==> config.mk <==
export PLATFORM = asap7
export DESIGN_NAME = fetch_queue_unit_flat
export DESIGN_NICKNAME = d
export VERILOG_FILES = /design/src/rtl/fetch_pkg.sv /design/src/rtl/fetch_queue_unit_if.sv /design/src/rtl/fetch_entry_queue.sv /design/src/rtl/fetch_queue_unit.sv /design/src/flat_wrapper.sv
export SDC_FILE = /design/constraint.sdc
export NUM_CORES = 1
export LEC_CHECK = 0
export ABC_CLOCK_PERIOD_IN_PS = 550
export BUFFER_PORTS_ARGS = -buffer_cell BUFx2_ASAP7_75t_R
export CORE_MARGIN = 2.5
export CORE_UTILIZATION = 60
export CORNER = BC
export DETAILED_ROUTE_END_ITERATION = 10
export PLACE_DENSITY = 0.82
export SLEW_MARGIN = 20
export SYNTH_ARGS = -nofsm -noshare
export SYNTH_HDL_FRONTEND = slang
export SYNTH_SLANG_ARGS = --single-unit
==> constraint.sdc <==
# times in ps, capacitances in fF
create_clock -name clk -period 550 [get_ports clk]
set_clock_uncertainty 10 [all_clocks]
set_input_delay 82.5 -clock clk [delete_from_list [all_inputs] [get_ports clk]]
set_output_delay 82.5 -clock clk [all_outputs]
set_load 1 [all_outputs]
==> src/rtl/fetch_pkg.sv <==
// Shared constants and the fetch-queue slot record for the instruction fetch unit.
package fetch_pkg;

  localparam int unsigned        INSTR_W   = 32;
  localparam logic [INSTR_W-1:0] NOP_INSTR = 32'h0000_0000;
  localparam int unsigned        PC_INCR   = 4;

  // One fetch-queue slot. The slot PC is stored beside the record because its width is a module parameter.
  typedef struct packed {
    logic [INSTR_W-1:0] instr;
    logic               filled;
  } fq_entry_t;

endpackage

==> src/rtl/fetch_queue_unit_if.sv <==
// Fetch-side handshakes: execute redirect, decode handoff and the instruction-memory request/response channel.
interface fetch_queue_unit_if
  import fetch_pkg::*;
#(
  parameter int unsigned ADDR_W = 32
);

  logic               pc_sel;
  logic [ADDR_W-1:0]  pc_target;
  logic               stall_d;
  logic               imem_req_valid;
  logic               imem_req_ready;
  logic [ADDR_W-1:0]  imem_req_addr;
  logic               imem_rsp_valid;
  logic [INSTR_W-1:0] imem_rsp_data;
  logic               valid_d;
  logic [INSTR_W-1:0] instr_d;
  logic [ADDR_W-1:0]  pc_d;
  logic [ADDR_W-1:0]  pc_next_d;

  modport master (
    input  pc_sel, pc_target, stall_d, imem_req_ready, imem_rsp_valid, imem_rsp_data,
    output imem_req_valid, imem_req_addr, valid_d, instr_d, pc_d, pc_next_d
  );

  modport slave (
    output pc_sel, pc_target, stall_d, imem_req_ready, imem_rsp_valid, imem_rsp_data,
    input  imem_req_valid, imem_req_addr, valid_d, instr_d, pc_d, pc_next_d
  );

endinterface

==> src/rtl/fetch_entry_queue.sv <==
// Circular buffer of in-flight fetches: alloc pointer for new requests, fill pointer for the
// oldest entry still waiting on memory, head pointer for the entry offered to decode.
module fetch_entry_queue
  import fetch_pkg::*;
#(
  parameter int unsigned  ADDR_W   = 32,
  parameter int unsigned  FQ_DEPTH = 4,
  localparam int unsigned IDX_W    = $clog2(FQ_DEPTH),
  localparam int unsigned PTR_W    = IDX_W + 1
) (
  input  logic               clk,
  input  logic               rst,
  input  logic               flush,
  input  logic               alloc_en,
  input  logic [ADDR_W-1:0]  alloc_pc,
  input  logic               fill_en,
  input  logic [INSTR_W-1:0] fill_data,
  input  logic               deq_en,
  output logic [PTR_W-1:0]   count,
  output logic [PTR_W-1:0]   unfilled,
  output logic               head_filled,
  output logic [INSTR_W-1:0] head_instr,
  output logic [ADDR_W-1:0]  head_pc
);

  localparam logic [PTR_W-1:0] PTR_FULL = PTR_W'(FQ_DEPTH);

  logic [PTR_W-1:0]  alloc_ptr_r;
  logic [PTR_W-1:0]  fill_ptr_r;
  logic [PTR_W-1:0]  head_ptr_r;
  fq_entry_t         slot_r [FQ_DEPTH];
  logic [ADDR_W-1:0] pc_r   [FQ_DEPTH];

  logic [IDX_W-1:0]  alloc_idx_s;
  logic [IDX_W-1:0]  fill_idx_s;
  logic [IDX_W-1:0]  head_idx_s;
  logic              alloc_ok_s;
  logic              fill_ok_s;
  logic              deq_ok_s;

  // Pointers carry one wrap bit so full and empty are distinguishable by subtraction.
  assign alloc_idx_s = alloc_ptr_r[IDX_W-1:0];
  assign fill_idx_s  = fill_ptr_r[IDX_W-1:0];
  assign head_idx_s  = head_ptr_r[IDX_W-1:0];

  assign count       = alloc_ptr_r - head_ptr_r;
  assign unfilled    = alloc_ptr_r - fill_ptr_r;
  assign head_filled = (count != '0) && slot_r[head_idx_s].filled;
  assign head_instr  = slot_r[head_idx_s].instr;
  assign head_pc     = pc_r[head_idx_s];

  // Guard each operation against illegal requests so a misbehaving caller cannot corrupt the ring.
  always_comb begin
    alloc_ok_s = alloc_en && (count != PTR_FULL);
    fill_ok_s  = fill_en && (unfilled != '0);
    deq_ok_s   = deq_en && head_filled;
  end

  // Pointer advance; flush returns the ring to empty.
  always_ff @(posedge clk or negedge rst) begin
    if (!rst) begin
      alloc_ptr_r <= '0;
      fill_ptr_r  <= '0;
      head_ptr_r  <= '0;
    end else if (flush) begin
      alloc_ptr_r <= '0;
      fill_ptr_r  <= '0;
      head_ptr_r  <= '0;
    end else begin
      if (alloc_ok_s) begin
        alloc_ptr_r <= alloc_ptr_r + PTR_W'(1'b1);
      end
      if (fill_ok_s) begin
        fill_ptr_r <= fill_ptr_r + PTR_W'(1'b1);
      end
      if (deq_ok_s) begin
        head_ptr_r <= head_ptr_r + PTR_W'(1'b1);
      end
    end
  end

  // Slot payload; alloc, fill and dequeue never target the same slot in one cycle.
  always_ff @(posedge clk or negedge rst) begin
    if (!rst) begin
      slot_r <= '{default: '0};
    end else if (flush) begin
      slot_r <= '{default: '0};
    end else begin
      if (alloc_ok_s) begin
        slot_r[alloc_idx_s] <= '{instr: NOP_INSTR, filled: 1'b0};
      end
      if (fill_ok_s) begin
        slot_r[fill_idx_s].instr  <= fill_data;
        slot_r[fill_idx_s].filled <= 1'b1;
      end
      if (deq_ok_s) begin
        slot_r[head_idx_s].filled <= 1'b0;
      end
    end
  end

  // Slot PCs are written at allocation only.
  always_ff @(posedge clk or negedge rst) begin
    if (!rst) begin
      pc_r <= '{default: '0};
    end else if (alloc_ok_s && !flush) begin
      pc_r[alloc_idx_s] <= alloc_pc;
    end
  end

endmodule

==> src/rtl/fetch_queue_unit.sv <==
// Instruction fetch front end: fetch PC, redirect handling with stale-response dropping,
// and the handoff of in-order fetched words to decode.
module fetch_queue_unit
  import fetch_pkg::*;
#(
  parameter int unsigned       ADDR_W   = 32,
  parameter int unsigned       FQ_DEPTH = 4,
  parameter logic [ADDR_W-1:0] RESET_PC = '0
) (
  input logic                clk,
  input logic                rst,
  fetch_queue_unit_if.master fq
);

  localparam int unsigned       PTR_W      = $clog2(FQ_DEPTH) + 1;
  localparam logic [PTR_W:0]    DEPTH_W    = (PTR_W + 1)'(FQ_DEPTH);
  localparam logic [ADDR_W-1:0] RESET_WORD = {RESET_PC[ADDR_W-1:2], 2'b00};
  localparam logic [ADDR_W-1:0] INCR_W     = ADDR_W'(PC_INCR);

  logic [ADDR_W-1:0]  fetch_pc_r;
  logic [PTR_W-1:0]   drop_cnt_r;

  logic [PTR_W-1:0]   count_s;
  logic [PTR_W-1:0]   unfilled_s;
  logic [PTR_W-1:0]   outstanding_s;
  logic [PTR_W-1:0]   drop_next_s;
  logic               head_filled_s;
  logic [INSTR_W-1:0] head_instr_s;
  logic [ADDR_W-1:0]  head_pc_s;
  logic               room_s;
  logic               req_valid_s;
  logic               req_fire_s;
  logic               drop_rsp_s;
  logic               fill_s;
  logic               valid_d_s;
  logic               deq_s;

  fetch_entry_queue #(
    .ADDR_W   (ADDR_W),
    .FQ_DEPTH (FQ_DEPTH)
  ) u_queue (
    .clk         (clk),
    .rst         (rst),
    .flush       (fq.pc_sel),
    .alloc_en    (req_fire_s),
    .alloc_pc    (fetch_pc_r),
    .fill_en     (fill_s),
    .fill_data   (fq.imem_rsp_data),
    .deq_en      (deq_s),
    .count       (count_s),
    .unfilled    (unfilled_s),
    .head_filled (head_filled_s),
    .head_instr  (head_instr_s),
    .head_pc     (head_pc_s)
  );

  // Handshake decisions. Responses still owed to flushed requests occupy queue budget until they return.
  always_comb begin
    room_s        = ({1'b0, count_s} + {1'b0, drop_cnt_r}) < DEPTH_W;
    req_valid_s   = rst && room_s && !fq.pc_sel;
    req_fire_s    = req_valid_s && fq.imem_req_ready;
    drop_rsp_s    = fq.imem_rsp_valid && (drop_cnt_r != '0);
    fill_s        = fq.imem_rsp_valid && (drop_cnt_r == '0) && !fq.pc_sel;
    valid_d_s     = head_filled_s && !fq.pc_sel;
    deq_s         = valid_d_s && !fq.stall_d;
    outstanding_s = drop_cnt_r + unfilled_s;
    if (fq.imem_rsp_valid && (outstanding_s != '0)) begin
      drop_next_s = outstanding_s - PTR_W'(1'b1);
    end else begin
      drop_next_s = outstanding_s;
    end
  end

  // Fetch PC: redirect wins, otherwise advance one word per accepted request (wraps naturally).
  always_ff @(posedge clk or negedge rst) begin
    if (!rst) begin
      fetch_pc_r <= RESET_WORD;
    end else if (fq.pc_sel) begin
      fetch_pc_r <= {fq.pc_target[ADDR_W-1:2], 2'b00};
    end else if (req_fire_s) begin
      fetch_pc_r <= fetch_pc_r + INCR_W;
    end
  end

  // Responses owed to flushed requests; a redirect while dropping keeps the earlier debt.
  always_ff @(posedge clk or negedge rst) begin
    if (!rst) begin
      drop_cnt_r <= '0;
    end else if (fq.pc_sel) begin
      drop_cnt_r <= drop_next_s;
    end else if (drop_rsp_s) begin
      drop_cnt_r <= drop_cnt_r - PTR_W'(1'b1);
    end
  end

  assign fq.imem_req_valid = req_valid_s;
  assign fq.imem_req_addr  = fetch_pc_r;
  assign fq.valid_d        = valid_d_s;
  assign fq.instr_d        = valid_d_s ? head_instr_s : NOP_INSTR;
  assign fq.pc_d           = valid_d_s ? head_pc_s : '0;
  assign fq.pc_next_d      = valid_d_s ? (head_pc_s + INCR_W) : '0;

endmodule
==> src/flat_wrapper.sv <==
// flat-port wrapper written by rule: the top's interface ports become plain ports
module fetch_queue_unit_flat import fetch_pkg::*;
#(
  parameter int unsigned       ADDR_W   = 32,
  parameter int unsigned       FQ_DEPTH = 4,
  parameter logic [ADDR_W-1:0] RESET_PC = '0
)
  (clk, rst, fq_pc_sel, fq_pc_target, fq_stall_d, fq_imem_req_ready, fq_imem_rsp_valid, fq_imem_rsp_data, fq_imem_req_valid, fq_imem_req_addr, fq_valid_d, fq_instr_d, fq_pc_d, fq_pc_next_d);
  fetch_queue_unit_if #(.ADDR_W(ADDR_W)) fq_i ();
  input logic clk;
  input logic rst;
  input wire logic [$bits(fq_i.pc_sel)-1:0] fq_pc_sel;
  input wire logic [$bits(fq_i.pc_target)-1:0] fq_pc_target;
  input wire logic [$bits(fq_i.stall_d)-1:0] fq_stall_d;
  input wire logic [$bits(fq_i.imem_req_ready)-1:0] fq_imem_req_ready;
  input wire logic [$bits(fq_i.imem_rsp_valid)-1:0] fq_imem_rsp_valid;
  input wire logic [$bits(fq_i.imem_rsp_data)-1:0] fq_imem_rsp_data;
  output wire logic [$bits(fq_i.imem_req_valid)-1:0] fq_imem_req_valid;
  output wire logic [$bits(fq_i.imem_req_addr)-1:0] fq_imem_req_addr;
  output wire logic [$bits(fq_i.valid_d)-1:0] fq_valid_d;
  output wire logic [$bits(fq_i.instr_d)-1:0] fq_instr_d;
  output wire logic [$bits(fq_i.pc_d)-1:0] fq_pc_d;
  output wire logic [$bits(fq_i.pc_next_d)-1:0] fq_pc_next_d;
  assign fq_i.pc_sel = fq_pc_sel;
  assign fq_i.pc_target = fq_pc_target;
  assign fq_i.stall_d = fq_stall_d;
  assign fq_i.imem_req_ready = fq_imem_req_ready;
  assign fq_i.imem_rsp_valid = fq_imem_rsp_valid;
  assign fq_i.imem_rsp_data = fq_imem_rsp_data;
  assign fq_imem_req_valid = fq_i.imem_req_valid;
  assign fq_imem_req_addr = fq_i.imem_req_addr;
  assign fq_valid_d = fq_i.valid_d;
  assign fq_instr_d = fq_i.instr_d;
  assign fq_pc_d = fq_i.pc_d;
  assign fq_pc_next_d = fq_i.pc_next_d;
  fetch_queue_unit #(.ADDR_W(ADDR_W), .FQ_DEPTH(FQ_DEPTH), .RESET_PC(RESET_PC)) u_core (.clk(clk), .rst(rst), .fq(fq_i));
endmodule
==> summary.md, run 1 <==
| Metric | Value |
|---|---|
| Register area | `111.5 um2` |
| Most used cell, CP | `AND2x2` |
| I/O pin total | `200` |
| RSZ-0062 raised after global routing | `false` |
| Mapped Area | `259.7 um2` |
| Fin cells | `2385` |
| Register area share after synthesis | `0.4292` |
| Area contributors post-synth | `DFFASRHQNx1 (43%), NAND2x1 (9.1%), OA21x2 (6.3%), AND2x2 (4.3%), OA211x2 (4.2%)` |
| Kind of critical path | `reg -> out` |
| Post-synth top area share | `0.4292` |
| Delay-heaviest family, CP | `simple AND/OR/NAND/NOR gates` |
| Clk pin slew, worst setup/hold paths | `14 ps` |
| Initial core utilization | `0.6103` |
| Slew @ Worst Pin | `259.8 ps` |
| Synth area leader | `DFFASRHQNx1` |
| Crit end category | `primary output` |
| Clock Latency Late Sink | `75 ps` |
| Final period utilization | `0.9744` |
| Dpl cells | `2320` |
| Worst-path fanout max | `82` |
| CTS sink cnt | `294` |
| Remaining DRCs | `0` |
| Hold Fails Final Rpt | `0` |
| Crit path launch type | `flip-flop` |
| Nets | `2281` |
| Primary FF master, synth | `DFFASRHQNx1` |
| Post-synthesis register bit count | `294` |
| Fill cell count | `2215` |
| Cell Pwr Density | `7746 nW/um2` |
| Antenna-violating nets left | `0` |
| VDD IR max | `4.110 mV` |
| Status | `completed` |
| Vias in the first global route | `16630` |
| Critical Path RT | `458 ps` |
| R2R setup slack | `55 ps` |
| Crit path buf inv count | `2` |
| 1st-iter DRT viols | `485` |
| Placed instance area | `282.1 um2` |
| Most frequent cells in the layout | `DFFASRHQNx1 (294), TIEHIx1 (294), NAND2x1 (271)` |
| Clock root buffer | `BUFx4` |
| TritonCTS clock tree | `built` |
| Setup TNS | `0 ps` |
| Clock buffer depth | `3` |
| Worst-path cell chain | `BUFx6f -> AND2x2 -> AOI211x1 -> OA222x2 -> AND4x1 -> AND3x1 -> XOR2x2 -> AND2x2 -> BUFx2` |
| Core Area | `425.5 um2` |
| IO buf count | `191` |
| Asr flop ratio synth | `1.000` |
| Peak Freq | `1.866 GHz` |
| Syn Inst Count | `1806` |
| DR WL/cell | `2.506 um` |
| First-pass GRT wire length | `9182 um` |
| Tot Pwr | `2.258 mW` |
| Vert. Die Dim | `25.80 um` |
| TritonRoute pass-1 iters | `4` |
| Total congestion overflow | `0` |
| Tot GR Track Use | `0.1045` |
| Placer Congestion | `0.5639` |
| Largest net degree at the start of global routing | `115` |
| Maxcap violations | `0` |
| Syn avg cell area | `0.1438 um2` |
| Row count | `76` |
| Footprint of the multi-input gates | `129.0 um2` |
| Crit path time final | `535.9 ps` |
| # H-tree levels | `2` |
| WP data arrival | `443 ps` |
| Synthesis-to-finish area growth | `12.25%` |
| WHS | `8.116 ps` |
| Max-slew violations | `0` |
| Distinct cells, synth | `46` |
| Post-route cell area | `291.5 um2` |
| DR vias | `18470` |
| CTS buffer count | `36` |
| Synth Warn # | `1` |
| Max-slew headroom | `0.1880` |
| Leak | `161.1 nW` |
| Share of cells above drive strength 1 | `0.3833` |
| Worst path max stage delay | `50 ps` |
| CP max-delay cell | `DFFASRHQNx1` |
| Final Routed Wirelength | `5977 um` |
| Detail Placement HPWL | `3973 um` |
| Vias per std cell | `7.743` |
| Width of the die | `25.80 um` |
| # diodes | `0` |
| Setup-failing EPs final | `0` |
| Worst Hold Class | `in -> reg` |
| Die Area | `665.8 um2` |
[timing repair]
| action | in CTS | in global routing |
|---|---|---|
| endpoints found under the setup margin | 0 | 22 |
| resized for setup | 0 | 3 |
| setup buffers | 0 | 0 |
| endpoints found under the hold margin | 0 | 7 |
| hold buffers | 0 | 1 |
[flip-flops by register name (all words and copies together), names as in the netlist]
name	count
u_core.u_queue.head_ptr_r	3
u_core.fq.imem_req_addr	30
u_core.drop_cnt_r	3
u_core.u_queue.slot_r	132
u_core.u_queue.alloc_ptr_r	3
u_core.u_queue.pc_r	120
u_core.u_queue.fill_ptr_r	3
[routing by layer]
layer | global-route usage | wire length [um] | vias to the layer above
M2 | 0.2327 | 1929 | 10230
M4 | 0.03690 | 873 | 162
M6 | 0 | 0 | 0
M7 | 0 | 0 | -
M5 | 0.02849 | 239 | 0
M1 | - | - | 6654
M3 | 0.2127 | 2935 | 1420
[final timing paths]
kind | start | end | cells past startpoint
worst max-delay path | u_core.u_queue.head_ptr_r[1] | fq_pc_next_d[24] | 9
worst min-delay path | fq_pc_target[17] | u_core.fq.imem_req_addr[17] | 3
worst max register to register | u_core.u_queue.head_ptr_r[1] | u_core.u_queue.slot_r[10] | 9
worst min register to register | u_core.u_queue.slot_r[15] | u_core.u_queue.slot_r[15] | 2
max in group asynchronous | rst | u_core.u_queue.slot_r[75] | 3
min in group asynchronous | rst | u_core.u_queue.slot_r[97] | 2
[synth_stat cells, types with 28 or more instances]
| cell | count |
|---|---|
| AND2x2 | 128 |
| AND2x4 | 31 |
| AND3x1 | 30 |
| AO211x2 | 30 |
| AO21x1 | 68 |
| AO22x2 | 60 |
| AO32x1 | 46 |
| AOI21x1 | 42 |
| BUFx2 | 124 |
| DFFASRHQNx1 | 294 |
| INVx1 | 174 |
| NAND2x1 | 271 |
| OA211x2 | 93 |
| OA21x2 | 161 |
| OR3x1 | 54 |
| XNOR2x2 | 28 |
[power breakdown]
group	leakage, nW	total, mW	internal (mW)	switching, mW
combinational	121	0.721	0.379	0.342
sequential	32.7	0.852	0.751	0.101
clock	7.43	0.685	0.392	0.294
[cell families after synthesis]
kind of cell             share of synthesized area
AND/OR/NAND/NOR                             0.2080
other                                    0.0003369
flip-flops                                  0.4292
buffers and inverters                      0.07377
AO/OA/AOI/OAI                               0.2634
XOR/XNOR                                   0.02296
adder cells (fa/ha/maj)                   0.002358
[area by class of cell]
| cell class | count | area share |
|---|---|---|
| flip-flops and latches | 294 | 0.3823 |
| clock buffers | 59 | 0.02966 |
| clock inverters | 4 | 0.001000 |
| tie cells | 300 | 0.04502 |
| inverters | 175 | 0.02656 |
| multi-input cells | 1187 | 0.4427 |
| repair buffers | 214 | 0.05757 |
| well taps | 152 | 0.01521 |
[worst register-to-register path, stage delays in order, from the launching register on]
cell and delay, ps:
DFFASRHQNx1 50, BUFx6f 31, FAx1 61, XNOR2x1 22, XNOR2x2 30, AOI211x1 42
NAND2x2 35, OR3x2 71, OA211x2 91, AO22x2 46
[through the flow]
| step | util | setup WS (ps) |
|---|---|---|
| final | 0.6851 | 14.06 |
| after global routing | 0.6851 | 2.364 |
| after CTS | 0.6840 | 13.53 |
| after detailed placement | 0.6630 | 63.17 |
| after global placement | 0.6630 | 67.10 |
| after floorplan | - | 120.7 |
Note: power is estimated with default switching activity, not from simulation.
==> inputs of run 2 (changes only) <==
--- a/config.mk
+++ b/config.mk
@@ -8,10 +8,10 @@
 export ABC_CLOCK_PERIOD_IN_PS = 550
 export BUFFER_PORTS_ARGS = -buffer_cell BUFx2_ASAP7_75t_R
 export CORE_MARGIN = 2.5
-export CORE_UTILIZATION = 60
+export CORE_UTILIZATION = 55
 export CORNER = BC
 export DETAILED_ROUTE_END_ITERATION = 10
-export PLACE_DENSITY = 0.82
+export PLACE_DENSITY = 0.77
 export SLEW_MARGIN = 20
 export SYNTH_ARGS = -nofsm -noshare
 export SYNTH_HDL_FRONTEND = slang
==> run 2 against run 1 <==
Against the previous run:
- global-route usage down 0.83 points
- register-to-register slack better by 22 ps
- worst setup slack better by 8.9 ps
- count of clock-buffer cells in the layout down 33
- cell area down 0.77%
- sequential share of layout area up 0.29 points
- worst hold slack worse by 5.1 ps
- maximum frequency up 1.7%
- sequential power about the same
- via count down 0.97%
- critical path depth up 1
- routed wire length down 0.55%
- largest cell class unchanged
==> summary.md, run 2 (same netlist as run 1, synthesis figures left out) <==
| Metric | Value |
|---|---|
| Leak | `160.0 nW` |
| Tot Pwr | `2.176 mW` |
| Dpl cells | `2326` |
| Crit end category | `primary output` |
| CTS buffer count | `17` |
| Pre-CTS setup slack | `82.23 ps` |
| Maxcap violations | `0` |
| I/O pin total | `200` |
| Final period utilization | `0.9582` |
| First-pass GRT wire length | `9073 um` |
| Placer Congestion | `0.5552` |
| # H-tree levels | `1` |
| Antenna-violating nets left | `0` |
| Clock root buffer | `BUFx8` |
| Remaining DRCs | `0` |
| Kind of critical path | `reg -> out` |
| Status | `completed` |
| TritonCTS clock tree | `built` |
| 1st-iter DRT viols | `406` |
| Synthesis-to-finish area growth | `11.39%` |
| Total congestion overflow | `0` |
| Post-cts sizing count | `0` |
| Final WS setup | `22.99 ps` |
| Tot GR Track Use | `0.09624` |
| Clk pin slew, worst setup/hold paths | `14 ps` |
| Register area | `111.5 um2` |
| VDD IR max | `4.062 mV` |
| Clock Latency Late Sink | `66 ps` |
| Slew @ Worst Pin | `256.2 ps` |
| DR WL/cell | `2.523 um` |
| Final Routed Wirelength | `5944 um` |
| Max-slew violations | `0` |
| Setup TNS | `0 ps` |
| Vert. Die Dim | `26.73 um` |
| Nets | `2261` |
| Width of the die | `26.73 um` |
| WHS | `3.013 ps` |
| Hold_buf cts | `0` |
| Cell Pwr Density | `7523 nW/um2` |
| Post-route cell area | `289.3 um2` |
| Most frequent cells in the layout | `DFFASRHQNx1 (294), TIEHIx1 (294), NAND2x1 (271)` |
| Clock buffer depth | `3` |
| Crit path time final | `527.0 ps` |
| Crit path launch type | `flip-flop` |
| TritonRoute pass-1 iters | `4` |
| FF-to-FF Start | `u_core.u_queue.alloc_ptr_r[1]` |
| Fill cell count | `2391` |
| RSZ-0062 raised after global routing | `false` |
| CP Launch Point | `u_core.u_queue.head_ptr_r[0]` |
| Setup-failing EPs final | `0` |
| Critical Path RT | `458 ps` |
| Hold Fails Final Rpt | `0` |
| Post-CTS Setup Inserts | `0` |
| Initial core utilization | `0.5622` |
| Max-slew headroom | `0.1993` |
| Worst Hold Class | `in -> async` |
| Fin cells | `2356` |
| Worst-path fanout max | `73` |
| WP data arrival | `435 ps` |
| Max reg flops | `132` |
| Core Area | `461.9 um2` |
| Vias per std cell | `7.762` |
| IO buf count | `191` |
| Detail Placement HPWL | `3988 um` |
| Largest net degree at the start of global routing | `116` |
| # diodes | `0` |
| Row count | `79` |
| Vias in the first global route | `16370` |
| Util after Layout | `0.6263` |
| R2R setup slack | `77 ps` |
| Footprint of the multi-input gates | `129.0 um2` |
| Share of cells above drive strength 1 | `0.3735` |
| Reg with most FFs | `u_core.u_queue.slot_r` |
| Placed instance area | `282.4 um2` |
| CTS sink cnt | `294` |
| Die Area | `714.4 um2` |
| DR vias | `18290` |
| Peak Freq | `1.897 GHz` |
run 2: changes by cell type in the layout (fill, tap and decap cells not counted), sizes merged:
| cell | delta |
|---|---|
| INV | -1 |
| BUF | -34 |
run 2: report_power, final:
group	switching, mW	total (mW)	leakage, nW	internal [mW]
combinational	0.343	0.722	121	0.379
sequential	0.103	0.852	32.7	0.749
clock	0.287	0.603	6.34	0.315
run 2: critical path, cell delays in order, from the launching register on:
cell	delay, ps
DFFASRHQNx1	48
INVx2	9
BUFx3	58
OA211x2	60
OA21x2	19
OAI21x1	15
INVx2	51
AND2x2	40
AND3x1	13
OA21x2	16
BUFx2	13
run 2: area by class of cell:
type / count / share of cell area
clock buffer: 26 / 0.02142
clock inverter: 3 / 0.001361
inverter: 175 / 0.02671
multi-input combinational: 1187 / 0.4461
sequential: 294 / 0.3853
tap: 158 / 0.01593
tie: 300 / 0.04536
timing repair buffer: 213 / 0.05786
run 2: worst paths after layout:
path / to / cells past startpoint
worst max-delay path: fq_pc_next_d[20] / 10
worst min register to register: u_core.u_queue.slot_r[15] / 2
max in group asynchronous: u_core.u_queue.slot_r[16] / 3
worst max register to register: u_core.u_queue.slot_r[27] / 9
min in group clk: u_core.fq.imem_req_addr[4] / 3
worst min-delay path: u_core.u_queue.pc_r[73] / 1
run 2: routing by layer:
layer	GRT usage	up-vias	wire length (um)
M1	-	6599	-
M2	0.2175	10210	2026
M3	0.2020	1342	2927
M4	0.02696	136	755
M5	0.02168	0	234
M6	0	0	0
M7	0	-	0
